**src/rtl/bidir_visitor_counter_pkg.sv**
```systemverilog
// visitor_pkg: shared mode selectors and default sizing for the visitor counter
package visitor_pkg;
  localparam int MODE_SAT      = 0;
  localparam int MODE_WRAP     = 1;
  localparam int DEF_WIDTH     = 8;
  localparam int DEF_MAX_COUNT = 100;
  localparam int DEF_DEBOUNCE  = 4;
endpackage

```
**src/rtl/bidir_visitor_counter_sensor_conditioner.sv**
```systemverilog
// sensor_conditioner: synchronise, debounce and rising-edge detect one raw sensor
module sensor_conditioner #(
  parameter int DEBOUNCE_CYCLES = 4
) (
  input  logic clk,
  input  logic reset_n,
  input  logic raw,
  output logic evt,
  output logic level
);
  localparam int CW = $clog2(DEBOUNCE_CYCLES + 1);
  localparam logic [CW-1:0] LAST = CW'(DEBOUNCE_CYCLES - 1);
  logic s1_q, s2_q, db_q, db_prev_q, evt_q;
  logic db_d;
  logic [CW-1:0] cnt_q, cnt_d;
  // debounce counter runs only while the synchronised level disagrees with db
  always_comb begin
    cnt_d = (s2_q != db_q && cnt_q != LAST) ? cnt_q + 1'b1 : '0;
    db_d  = (s2_q != db_q && cnt_q == LAST) ? s2_q : db_q;
  end
  // synchroniser, debounced level and registered edge pulse
  always_ff @(posedge clk or negedge reset_n) begin
    if (!reset_n) begin
      s1_q      <= 1'b0;
      s2_q      <= 1'b0;
      db_q      <= 1'b0;
      db_prev_q <= 1'b0;
      evt_q     <= 1'b0;
      cnt_q     <= '0;
    end else begin
      s1_q      <= raw;
      s2_q      <= s1_q;
      db_q      <= db_d;
      db_prev_q <= db_q;
      evt_q     <= db_q & ~db_prev_q;
      cnt_q     <= cnt_d;
    end
  end
  assign evt   = evt_q;
  assign level = db_q;
endmodule

```
**src/rtl/bidir_visitor_counter.sv**
```systemverilog
// bidir_visitor_counter: bounded occupancy counter driven by conditioned entry/exit sensors
module bidir_visitor_counter
  import visitor_pkg::*;
#(
  parameter int WIDTH           = DEF_WIDTH,
  parameter int MAX_COUNT       = DEF_MAX_COUNT,
  parameter int DEBOUNCE_CYCLES = DEF_DEBOUNCE,
  parameter int WRAP_MODE       = MODE_SAT
) (
  input  logic             clk,
  input  logic             reset_n,
  input  logic             enable,
  input  logic             clear,
  input  logic             load,
  input  logic [WIDTH-1:0] load_value,
  input  logic             entry_sensor,
  input  logic             exit_sensor,
  output logic [WIDTH-1:0] count,
  output logic             full,
  output logic             empty,
  output logic             entry_evt,
  output logic             exit_evt,
  output logic             overflow,
  output logic             underflow
);
  if (MAX_COUNT < 0 || longint'(MAX_COUNT) > (longint'(1) << WIDTH) - 1) begin : g_bad_max
    $error("MAX_COUNT does not fit in WIDTH bits");
  end
  if (DEBOUNCE_CYCLES < 1) begin : g_bad_db
    $error("DEBOUNCE_CYCLES must be at least 1");
  end
  localparam logic [WIDTH-1:0] MAX = WIDTH'(MAX_COUNT);
  localparam bit WRAP = (WRAP_MODE == MODE_WRAP);
  logic [WIDTH-1:0] count_q, count_d;
  logic overflow_q, overflow_d, underflow_q, underflow_d;
  logic inc, dec;
  sensor_conditioner #(.DEBOUNCE_CYCLES(DEBOUNCE_CYCLES)) u_entry (
    .clk(clk), .reset_n(reset_n), .raw(entry_sensor), .evt(entry_evt), .level()
  );
  sensor_conditioner #(.DEBOUNCE_CYCLES(DEBOUNCE_CYCLES)) u_exit (
    .clk(clk), .reset_n(reset_n), .raw(exit_sensor), .evt(exit_evt), .level()
  );
  assign full  = (count_q == MAX);
  assign empty = (count_q == '0);
  assign inc   = enable & entry_evt & ~exit_evt;
  assign dec   = enable & exit_evt & ~entry_evt;
  // clear beats load beats events; simultaneous entry/exit cancel out
  always_comb begin
    count_d     = count_q;
    overflow_d  = overflow_q;
    underflow_d = underflow_q;
    if (clear) begin
      count_d     = '0;
      overflow_d  = 1'b0;
      underflow_d = 1'b0;
    end else if (load) begin
      count_d = (load_value > MAX) ? MAX : load_value;
    end else if (inc) begin
      count_d    = full ? (WRAP ? '0 : count_q) : count_q + 1'b1;
      overflow_d = overflow_q | full;
    end else if (dec) begin
      count_d     = empty ? (WRAP ? MAX : count_q) : count_q - 1'b1;
      underflow_d = underflow_q | empty;
    end
  end
  // occupancy and sticky error registers
  always_ff @(posedge clk or negedge reset_n) begin
    if (!reset_n) begin
      count_q     <= '0;
      overflow_q  <= 1'b0;
      underflow_q <= 1'b0;
    end else begin
      count_q     <= count_d;
      overflow_q  <= overflow_d;
      underflow_q <= underflow_d;
    end
  end
  assign count     = count_q;
  assign overflow  = overflow_q;
  assign underflow = underflow_q;
endmodule

```
**config.mk**
```make
export PLATFORM = ihp-sg13g2
export DESIGN_NAME = bidir_visitor_counter
export DESIGN_NICKNAME = d
export VERILOG_FILES = /design/src/rtl/bidir_visitor_counter_pkg.sv /design/src/rtl/bidir_visitor_counter_sensor_conditioner.sv /design/src/rtl/bidir_visitor_counter.sv
export SDC_FILE = /design/constraint.sdc
export NUM_CORES = 1
export LEC_CHECK = 0
export BUFFER_PORTS_ARGS = -buffer_cell sg13g2_buf_2
export CAP_MARGIN = 15
export CORE_MARGIN = 20
export CORE_UTILIZATION = 40
export DETAILED_ROUTE_END_ITERATION = 8
export GPL_ROUTABILITY_DRIVEN = 0
export MAX_ROUTING_LAYER = Metal4
export SYNTH_ARGS = -nofsm -noshare
export SYNTH_HDL_FRONTEND = slang
export SYNTH_HIERARCHICAL = 1
export SYNTH_SLANG_ARGS = --single-unit
```
**constraint.sdc**
```tcl
create_clock -name clk -period 1.35 [get_ports clk]
set_input_delay 0.0675 -clock clk [delete_from_list [all_inputs] [get_ports clk]]
set_output_delay 0.0675 -clock clk [all_outputs]
set_load 0.02 [all_outputs]
```
==> results of run 1 <==
report_power, final:
part | switching [W] | total, W | internal [W]
logic | 0.000372 | 0.000691 | 0.000319
clock network | 0.000169 | 0.000310 | 0.000142
registers | 0.000120 | 0.00143 | 0.00131
metrics by stage:
stage	instances	utilization, %	worst slack [ns]
floorplan	153	-	0.211
global placement	185	46.5	0.140
detailed placement	185	46.5	0.161
CTS	194	48.5	0.129
global route	194	48.5	0.0138
finish	194	48.5	0.126
final cells by class:
cell class | instances | share of cell area, %
multi-input combinational | 109 | 39.7
timing repair buffer | 40 | 12.2
clock buffer | 5 | 2.46
sequential | 26 | 43.1
inverter | 12 | 2.21
clock inverter | 2 | 0.369
cells in the mapped netlist (3+ instances only):
library cell,count
dfrbpq_1,26
o21ai_1,11
and2_1,5
mux2_1,7
a21oi_1,4
or2_1,3
a22oi_1,6
nor2_1,24
nor3_1,5
nand2_1,5
nor2b_1,4
nand3_1,3
xnor2_1,4
inv_1,12
nor4_2,3
nand3b_1,6
nand4_1,4
cell families (layout without fill, tap and decap cells):
group	Yosys count	in the layout	synth area share (%)
AOI/OAI and AO/OA	25	25	9.81
xor gates and xnor gates	5	5	2.76
buffers and inverters	18	59	6.84
DFF	26	26	48.5
muxes	7	7	4.84
and+or+nand+nor	72	72	27.2
per-layer routing:
layer,global-route usage [%],vias up,share of wire (%)
Metal5,-,-,0
Metal4,0,0,2.5
Metal3,7.66,21,44
Metal2,12.6,569,54
Metal1,-,630,-
registers in the layout, summed over array words and instances, names as in the netlist:
register,count
u_entry/level,1
u_entry/s2_q,1
u_exit/s1_q,1
overflow,1
u_exit/db_prev_q,1
u_exit/evt,1
underflow,1
u_entry/db_prev_q,1
u_entry/s1_q,1
u_exit/s2_q,1
u_exit/level,1
count,8
u_exit/cnt_q,3
u_entry/cnt_q,3
u_entry/evt,1
how the worst max path moves through the flow:
| stage | slack [ns] | depth (start not counted) | endpoint | start |
|---|---|---|---|---|
| 6_report | 0.13 | 7 | count[4] | u_exit/evt |
| 5_1_grt | 0.01 | 7 | count[4] | u_exit/evt |
| 4_1_cts | 0.13 | 7 | count[4] | u_exit/evt |
| 3_5_place_dp | 0.16 | 6 | count[7] | u_entry/evt |
| 3_3_place_gp | 0.14 | 7 | count[4] | u_exit/evt |
| 2_1_floorplan | 0.21 | 6 | count[0] | count[1] |
==> qor.yml, run 1 <==
status: "completed"
nNetsFinal: 209
slew_headroom_pct: 89.9
synth_top_area_share_pct: 48.5
syn-num-nets: 168
rows: 20
start_util_pct: 43.1
ff2ff_path_depth: 7
layout_common_cells: "28 x buf_2, 26 x dfrbpq_1, 24 x nor2_1"
cp_slowest_cell: "dfrbpq_1"
clkLatencyLatePin_ns: 0.20
n_antenna_cell: 0
clk_pin_slew_worst_paths_ns: 0.05
cts_buffer_depth: 2
cp_cell_sequence: "nand3b_1 > buf_1 > buf_1 > mux2_1 > o21ai_1 > o21ai_1 > a21oi_1"
port_buffers: 28
gr-total-overflow: 0
drv_fanout: 0
cts-htree-levels: 2
crit_path_end_kind: "flip-flop"
synth.yosys.seq_area_share_pct: 48.5
p_leak_nw: 206
synthTopCellsByArea: "dfrbpq_1 49%, nor2_1 6.6%, mux2_1 4.8%"
setup_viol: 0
die-area_sq_um: 14600
crit_required_ns: 1.42
hold_violations: 0
crit_type: "reg -> reg"
grt_max_degree: 9
rsz0062_at_grt: "no"
ys_warn_count: 5
final_common_cell: "buf_2"
cp_max_fo: 8
critPathTopFamily: "buffers and inverters"
root_buffer: "buf_4"
metal2Wirelength_mm: 2.61
clock-sinks: 26
viasPerCell: 6.29
synth-main-ff-cell: "dfrbpq_1"
io_pins: 29
finalCritPeriodShare_pct: 90.7
drtIter0Drc: 67
taps: 0
cp.arrival_ns: 1.30
die_height_um: 121
place_area_sq_um: 2840
period_needed_ns: 1.22
first_global_vias: 1250
reg2reg_from: "u_exit/evt"
p_per_area_nw_per_um2: 823
multi_input_area_sq_um: 1170
ys_types: 33
tns_ns: 0
drc_errors: 0
grt.total_usage_pct: 6.85
core_area_sq_um: 6100
cts_hold_buf: 2
synth_area_sq_um: 2630
place_hpwl_mm: 3.84
firstDrtPassIters: 4
num_vias: 1220
max_stage_delay_ns: 0.22
die_width_um: 121
drive_above_1_share_pct: 21.1
tritoncts: "built"
cts-buffers-inserted: 5
slew_violations: 0
seqCellArea_sq_um: 1270
syn_to_final_growth_pct: 12.5
syn_avg_cell_area_sq_um: 17.2
crit_buf_inv: 2
reg2reg_to: "count[4]"
start_kind: "flip-flop"
fmax_mhz: 817
ys_ff_latch: 26
total_power_w: 0.00243
ff2ff_setup_slack_ns: 0.13
ant_nets: 0
ctsResizeCount: 0
drt-wirelength-per-cell_um: 24.9
postCtsSetupBuffers: 0
grt_pass1_wl_mm: 7.84
whs_ns: 0.0651
ir_drop_v: 0.00596
worst_slew_pin_slew_ns: 0.252
antenna_found_initial: 0
hold_class: "in -> async"
syn-instance-count: 153
wirelength_mm: 4.83
design_area_sq_um: 2950
metal3WireLength_mm: 2.10
fin_skew_ns: 0.00610
drv_cap: 0
synth_area_leader_cell: "dfrbpq_1"
nFillCells: 374
metal4_length_um: 122
Power figures use the tool's default switching activity.
==> inputs of run 2 (changes only) <==
Settings changed: MAX_ROUTING_LAYER Metal4 to default.
==> run 2 against run 1 <==
Wire length grew 0.10%; clock-buffer cell count unchanged; clock skew about the same; cell count is the same; register-to-register slack hardly changed; non-clock buffer count did not move; flip-flop and latch count unchanged; largest cell class unchanged; largest power group unchanged.
==> qor.yml, run 2 (synthesis results as in run 1) <==
status: "completed"
max_stage_delay_ns: 0.22  # about the same
gr-total-overflow: 0  # unchanged
ant_nets: 0  # unchanged
top_usage_layer: "Metal2"
drv_cap: 0  # unchanged
hold_violations: 0  # unchanged
cts_buffer_depth: 2  # unchanged
ctsResizeCount: 0  # unchanged
drc_errors: 0  # unchanged
crit_required_ns: 1.42  # about the same
cts-htree-levels: 2  # unchanged
crit_buf_inv: 2  # unchanged
fmax_mhz: 820  # +0.37%
crit_type: "reg -> reg"
grt_pass1_wl_mm: 7.85  # +0.10%
antenna_found_initial: 0  # unchanged
die_height_um: 121  # unchanged
cp_slowest_cell: "dfrbpq_1"
port_buffers: 28  # unchanged
grt.metal4_usage_pct: 0  # unchanged
layout_common_cells: "28 x buf_2, 26 x dfrbpq_1, 24 x nor2_1"
tritoncts: "built"
clk_pin_slew_worst_paths_ns: 0.05  # about the same
grt_max_degree: 9  # unchanged
clock-sinks: 26  # unchanged
grt_use_metal2_pct: 12.8  # +0.13 points
place_hpwl_mm: 3.84  # unchanged
place_inst: 185  # unchanged
slew_headroom_pct: 90.0  # about the same
period_needed_ns: 1.22  # -0.00456 ns
nNetsFinal: 209  # unchanged
final_common_cell: "buf_2"
first_global_vias: 1229  # -1.7%
largest_reg_flops: 8  # unchanged
num_vias: 1201  # -1.6%
core_area_sq_um: 6100  # unchanged
rsz0062_at_grt: "no"
fin_skew_ns: 0.00652  # +0.000416 ns
drt-wirelength-per-cell_um: 24.9  # +0.10%
grtUsagemetal3_pct: 7.58  # -0.075 points
drive_above_1_share_pct: 21.1  # unchanged
p_leak_nw: 206  # unchanged
setup_viol: 0  # unchanged
die-area_sq_um: 14600  # unchanged
slew_violations: 0  # unchanged
syn_to_final_growth_pct: 12.5  # unchanged
clkLatencyLatePin_ns: 0.20  # about the same
viasPerCell: 6.19  # -1.6%
cp_cell_sequence: "nand3b_1 > buf_1 > buf_1 > mux2_1 > o21ai_1 > o21ai_1 > a21oi_1"
crit_path_end_kind: "flip-flop"
die_width_um: 121  # unchanged
critPathTopFamily: "buffers and inverters"
cp.depth: 7  # unchanged
instances_no_fill: 194  # unchanged
p_per_area_nw_per_um2: 822  # about the same
hold_class: "in -> async"
cp.arrival_ns: 1.29  # about the same
rows: 20  # unchanged
root_buffer: "buf_4"
start_kind: "flip-flop"
wirelength_mm: 4.84  # +0.10%
drtIter0Drc: 81  # +21%
ir_drop_v: 0.00594  # -0.25%
total_power_w: 0.00243  # about the same
finalCritPeriodShare_pct: 90.3  # -0.34 points
firstDrtPassIters: 4  # unchanged
worst_slew_pin_slew_ns: 0.250  # -0.00219 ns
drv_fanout: 0  # unchanged
io_pins: 29  # unchanged
ff2ff_path_depth: 7  # unchanged
tns_ns: 0  # unchanged
n_antenna_cell: 0  # unchanged
cts-buffers-inserted: 5  # unchanged
grt.total_usage_pct: 4.93  # -1.9 points
start_util_pct: 43.1  # unchanged
taps: 0  # unchanged
cp_max_fo: 8  # unchanged
-- run 2: cell counts in the layout (fill, tap and decap cells not counted) --
Identical to the previous run, type by type.
-- run 2: report_power, final --
group	internal, W	switching (W)	total, W
clock network	0.000141	0.000166	0.000308
registers	0.00131	0.000122	0.00143
logic	0.000319	0.000372	0.000691
total	0.00177	0.000660	0.00243
-- run 2: layout make-up --
type	instances	area, sq um
repair buffers	40	359
flip-flops and latches	26	1270
fillers	374	3140
multi-input cells	109	1170
clock inverters	2	10.9
inverters	12	65.3
clock buffers	5	72.6
-- run 2: per-layer routing --
layer	up-vias	wire, um
Metal1	631	-
Metal2	554	2630
Metal3	16	2130
Metal4	0	84
Metal5	-	0
-- run 2: worst paths after layout --
path	slack, ns	end	startpoint
worst max-delay path	0.13	count[4]	u_exit/evt
worst min-delay path	0.07	u_exit/cnt_q[2]	reset_n
worst max register to register	0.13	count[4]	u_exit/evt
worst min register to register	0.20	u_entry/s2_q	u_entry/s1_q
max in group asynchronous	0.98	u_exit/cnt_q[1]	reset_n
min in group clk	0.07	count[0]	load_value[0]
-- run 2: worst reg2reg max path, delay by kind of cell, from the launching register on --
| kind | cells | stage delay (ns) |
|---|---|---|
| multiplexers | 1 | 0.19 |
| buffers and inverters | 2 | 0.35 |
| AND/OR/NAND/NOR | 1 | 0.09 |
| AO/OA/AOI/OAI | 3 | 0.25 |
| flip-flops | 1 | 0.22 |
-- run 2: repair_timing --
action	in CTS	in global routing
endpoints found under the hold margin	2	0
setup buffers	0	0
hold buffers	2	0
-- run 2: metrics by stage --
stage,hold WS (ns),util [%],cell area (sq um),worst slack (ns)
2_1_floorplan,0.0997,-,2630,0.211
3_3_place_gp,0.158,46.5,2840,0.140
3_5_place_dp,0.159,46.5,2840,0.161
4_1_cts,0.0626,48.5,2950,0.129
5_1_grt,0.0548,48.5,2950,0.0135
6_report,0.0660,48.5,2950,0.131
==> inputs of run 3 (changes only) <==
Settings changed: CELL_PAD_IN_SITES_DETAIL_PLACEMENT from default to 0, CELL_PAD_IN_SITES_GLOBAL_PLACEMENT from default to 1, PLACE_DENSITY from default to 0.83.
==> run 3 against run 2 <==
Highest routed layer unchanged; sequential power barely moved; critical path type unchanged; non-clock buffer count rose by 3; clock skew fell by 0.0054 ns; clock power fell by 3%; die area did not move; combinational power rose by 4.1%.
==> qor.yml, run 3 (synthesis results as in run 1) <==
reg2reg_from: "count[1]"
hold_depth: 3
total_power_w: 0.00244  # +0.68%
hold_class: "in -> reg"
crit_required_ns: 1.41  # about the same
setup_viol: 0  # unchanged
grt.total_usage_pct: 4.85  # -0.071 points
hp-start: "load_value[0]"
worst_slew_pin_slew_ns: 0.239  # -0.0111 ns
drv_fanout: 0  # unchanged
die-area_sq_um: 14600  # unchanged
first_global_vias: 1226  # -0.24%
crit_type: "reg -> reg"
p_per_area_nw_per_um2: 819  # -0.42%
rsz0062_at_grt: "no"
core_area_sq_um: 6100  # unchanged
hold_violations: 0  # unchanged
drv_cap: 0  # unchanged
io_pins: 29  # unchanged
start_util_pct: 43.1  # unchanged
period_needed_ns: 1.25  # +0.0323 ns
cts-buffers-inserted: 5  # unchanged
cp_max_fo: 8  # unchanged
drtIter0Drc: 69  # -15%
ir_drop_v: 0.00481  # -19%
slew_headroom_pct: 90.5  # +0.44 points
n_antenna_cell: 0  # unchanged
place_hpwl_mm: 3.90  # +1.5%
worstHoldEndpoint: "count[0]"
clk_pin_slew_worst_paths_ns: 0.05  # about the same
port_buffers: 28  # unchanged
largest_reg_flops: 8  # unchanged
syn_to_final_growth_pct: 13.8
ff2ff_setup_slack_ns: 0.1  # -0.03 ns
start_kind: "flip-flop"
antenna_found_initial: 0  # unchanged
rows: 20  # unchanged
tritoncts: "built"
firstDrtPassIters: 4  # unchanged
viasPerCell: 6.15  # -0.62%
metal2Wirelength_mm: 2.48  # -5.4%
clock-sinks: 26  # unchanged
drive_above_1_share_pct: 21.8  # +0.69 points
wirelength_mm: 4.88  # +0.74%
finalCritPeriodShare_pct: 92.7  # +2.4 points
drt-wirelength-per-cell_um: 24.7  # -0.79%
ant_nets: 0  # unchanged
grt_max_degree: 9  # unchanged
clkLatencyLatePin_ns: 0.19  # about the same
num_vias: 1212  # +0.92%
grt_pass1_wl_mm: 7.83  # -0.19%
crit_path_end_kind: "flip-flop"
pre_cts_ws_ns: 0.0962  # -0.0649 ns
cp_cell_sequence: "buf_1 > nor3_1 > and4_1 > mux2_1 > o21ai_1 > a22oi_1"
cp.arrival_ns: 1.31  # +0.02 ns
root_buffer: "buf_4"
max_stage_delay_ns: 0.27  # +0.05 ns
setup_ws_ns: 0.0984  # -0.0323 ns
gr-total-overflow: 0  # unchanged
layout_common_cells: "28 x buf_2, 26 x dfrbpq_1, 23 x nor2_1"
die_width_um: 121  # unchanged
final_common_cell: "buf_2"
taps: 0  # unchanged
cts_buffer_depth: 2  # unchanged
cts-htree-levels: 2  # unchanged
status: "completed"
p_leak_nw: 205  # -0.86%
drc_errors: 0  # unchanged
ff2ff_path_depth: 6  # -1
fmax_mhz: 799  # -2.6%
die_height_um: 121  # unchanged
reg2reg_to: "count[6]"
fin_skew_ns: 0.00114  # -0.00538 ns
cp_slowest_cell: "and4_1"
slew_violations: 0  # unchanged
tns_ns: 0  # unchanged
nNetsFinal: 212  # +1.4%
metal3WireLength_mm: 2.20  # +3.4%
metal4_length_um: 192  # +130%
[run 3: cell count changes in the layout (fill, tap and decap cells not counted), sizes merged]
cell	delta
buf	+3
[run 3: cell type report]
cell class              count  area, sq um
fillers                   378         3110
flip-flops and latches     26         1270
multi-input cells         109         1180
repair buffers             43          388
clock buffers               5         72.6
inverters                  12         65.3
clock inverters             2         10.9
[run 3: where the power goes]
part           switching (W)  internal [W]  total (W)
Clock               0.000157      0.000141   0.000299
Combinational       0.000389      0.000330   0.000719
Sequential          0.000119       0.00131    0.00143
[run 3: what timing repair did]
| action | CTS | global route |
|---|---|---|
| endpoints found under the hold margin | 2 | 0 |
| endpoints found under the setup margin | 0 | 4 |
| setup buffers | 0 | 2 |
| resized for setup | 0 | 1 |
| hold buffers | 2 | 0 |
[run 3: per-layer routing]
metal   global-route usage (%)  part of all wire [%]
Metal4                       0                   3.9
Metal3                    7.73                    45
Metal5                       0                     0
Metal2                    12.2                    51
[run 3: worst max path at each step]
stage                    end         from  slack (ns)  depth (start not counted)
global route        count[6]     count[1]       0.001                          6
finish              count[6]     count[1]         0.1                          6
floorplan           count[0]     count[1]        0.21                          6
detailed placement  count[2]     count[4]         0.1                          5
global placement    count[2]     count[4]        0.13                          5
CTS                 count[4]  u_entry/evt        0.08                          7
[run 3: critical path, delay by kind of cell (launching register included)]
kind                   cells  cell delay (ns)
DFF                        1             0.22
muxes                      1             0.13
AOI/OAI and AO/OA          2             0.17
buffers and inverters      1             0.16
and+or+nand+nor            2             0.45
[run 3: stage by stage]
step | cells | area (sq um) | utilization [%] | hold slack, ns
2_1_floorplan | 153 | 2630 | - | 0.0997
4_1_cts | 195 | 2960 | 48.6 | 0.0576
3_5_place_dp | 186 | 2840 | 46.7 | 0.159
5_1_grt | 197 | 2990 | 49.0 | 0.0701
6_report | 197 | 2990 | 49.0 | 0.0621
3_3_place_gp | 186 | 2840 | 46.7 | 0.158
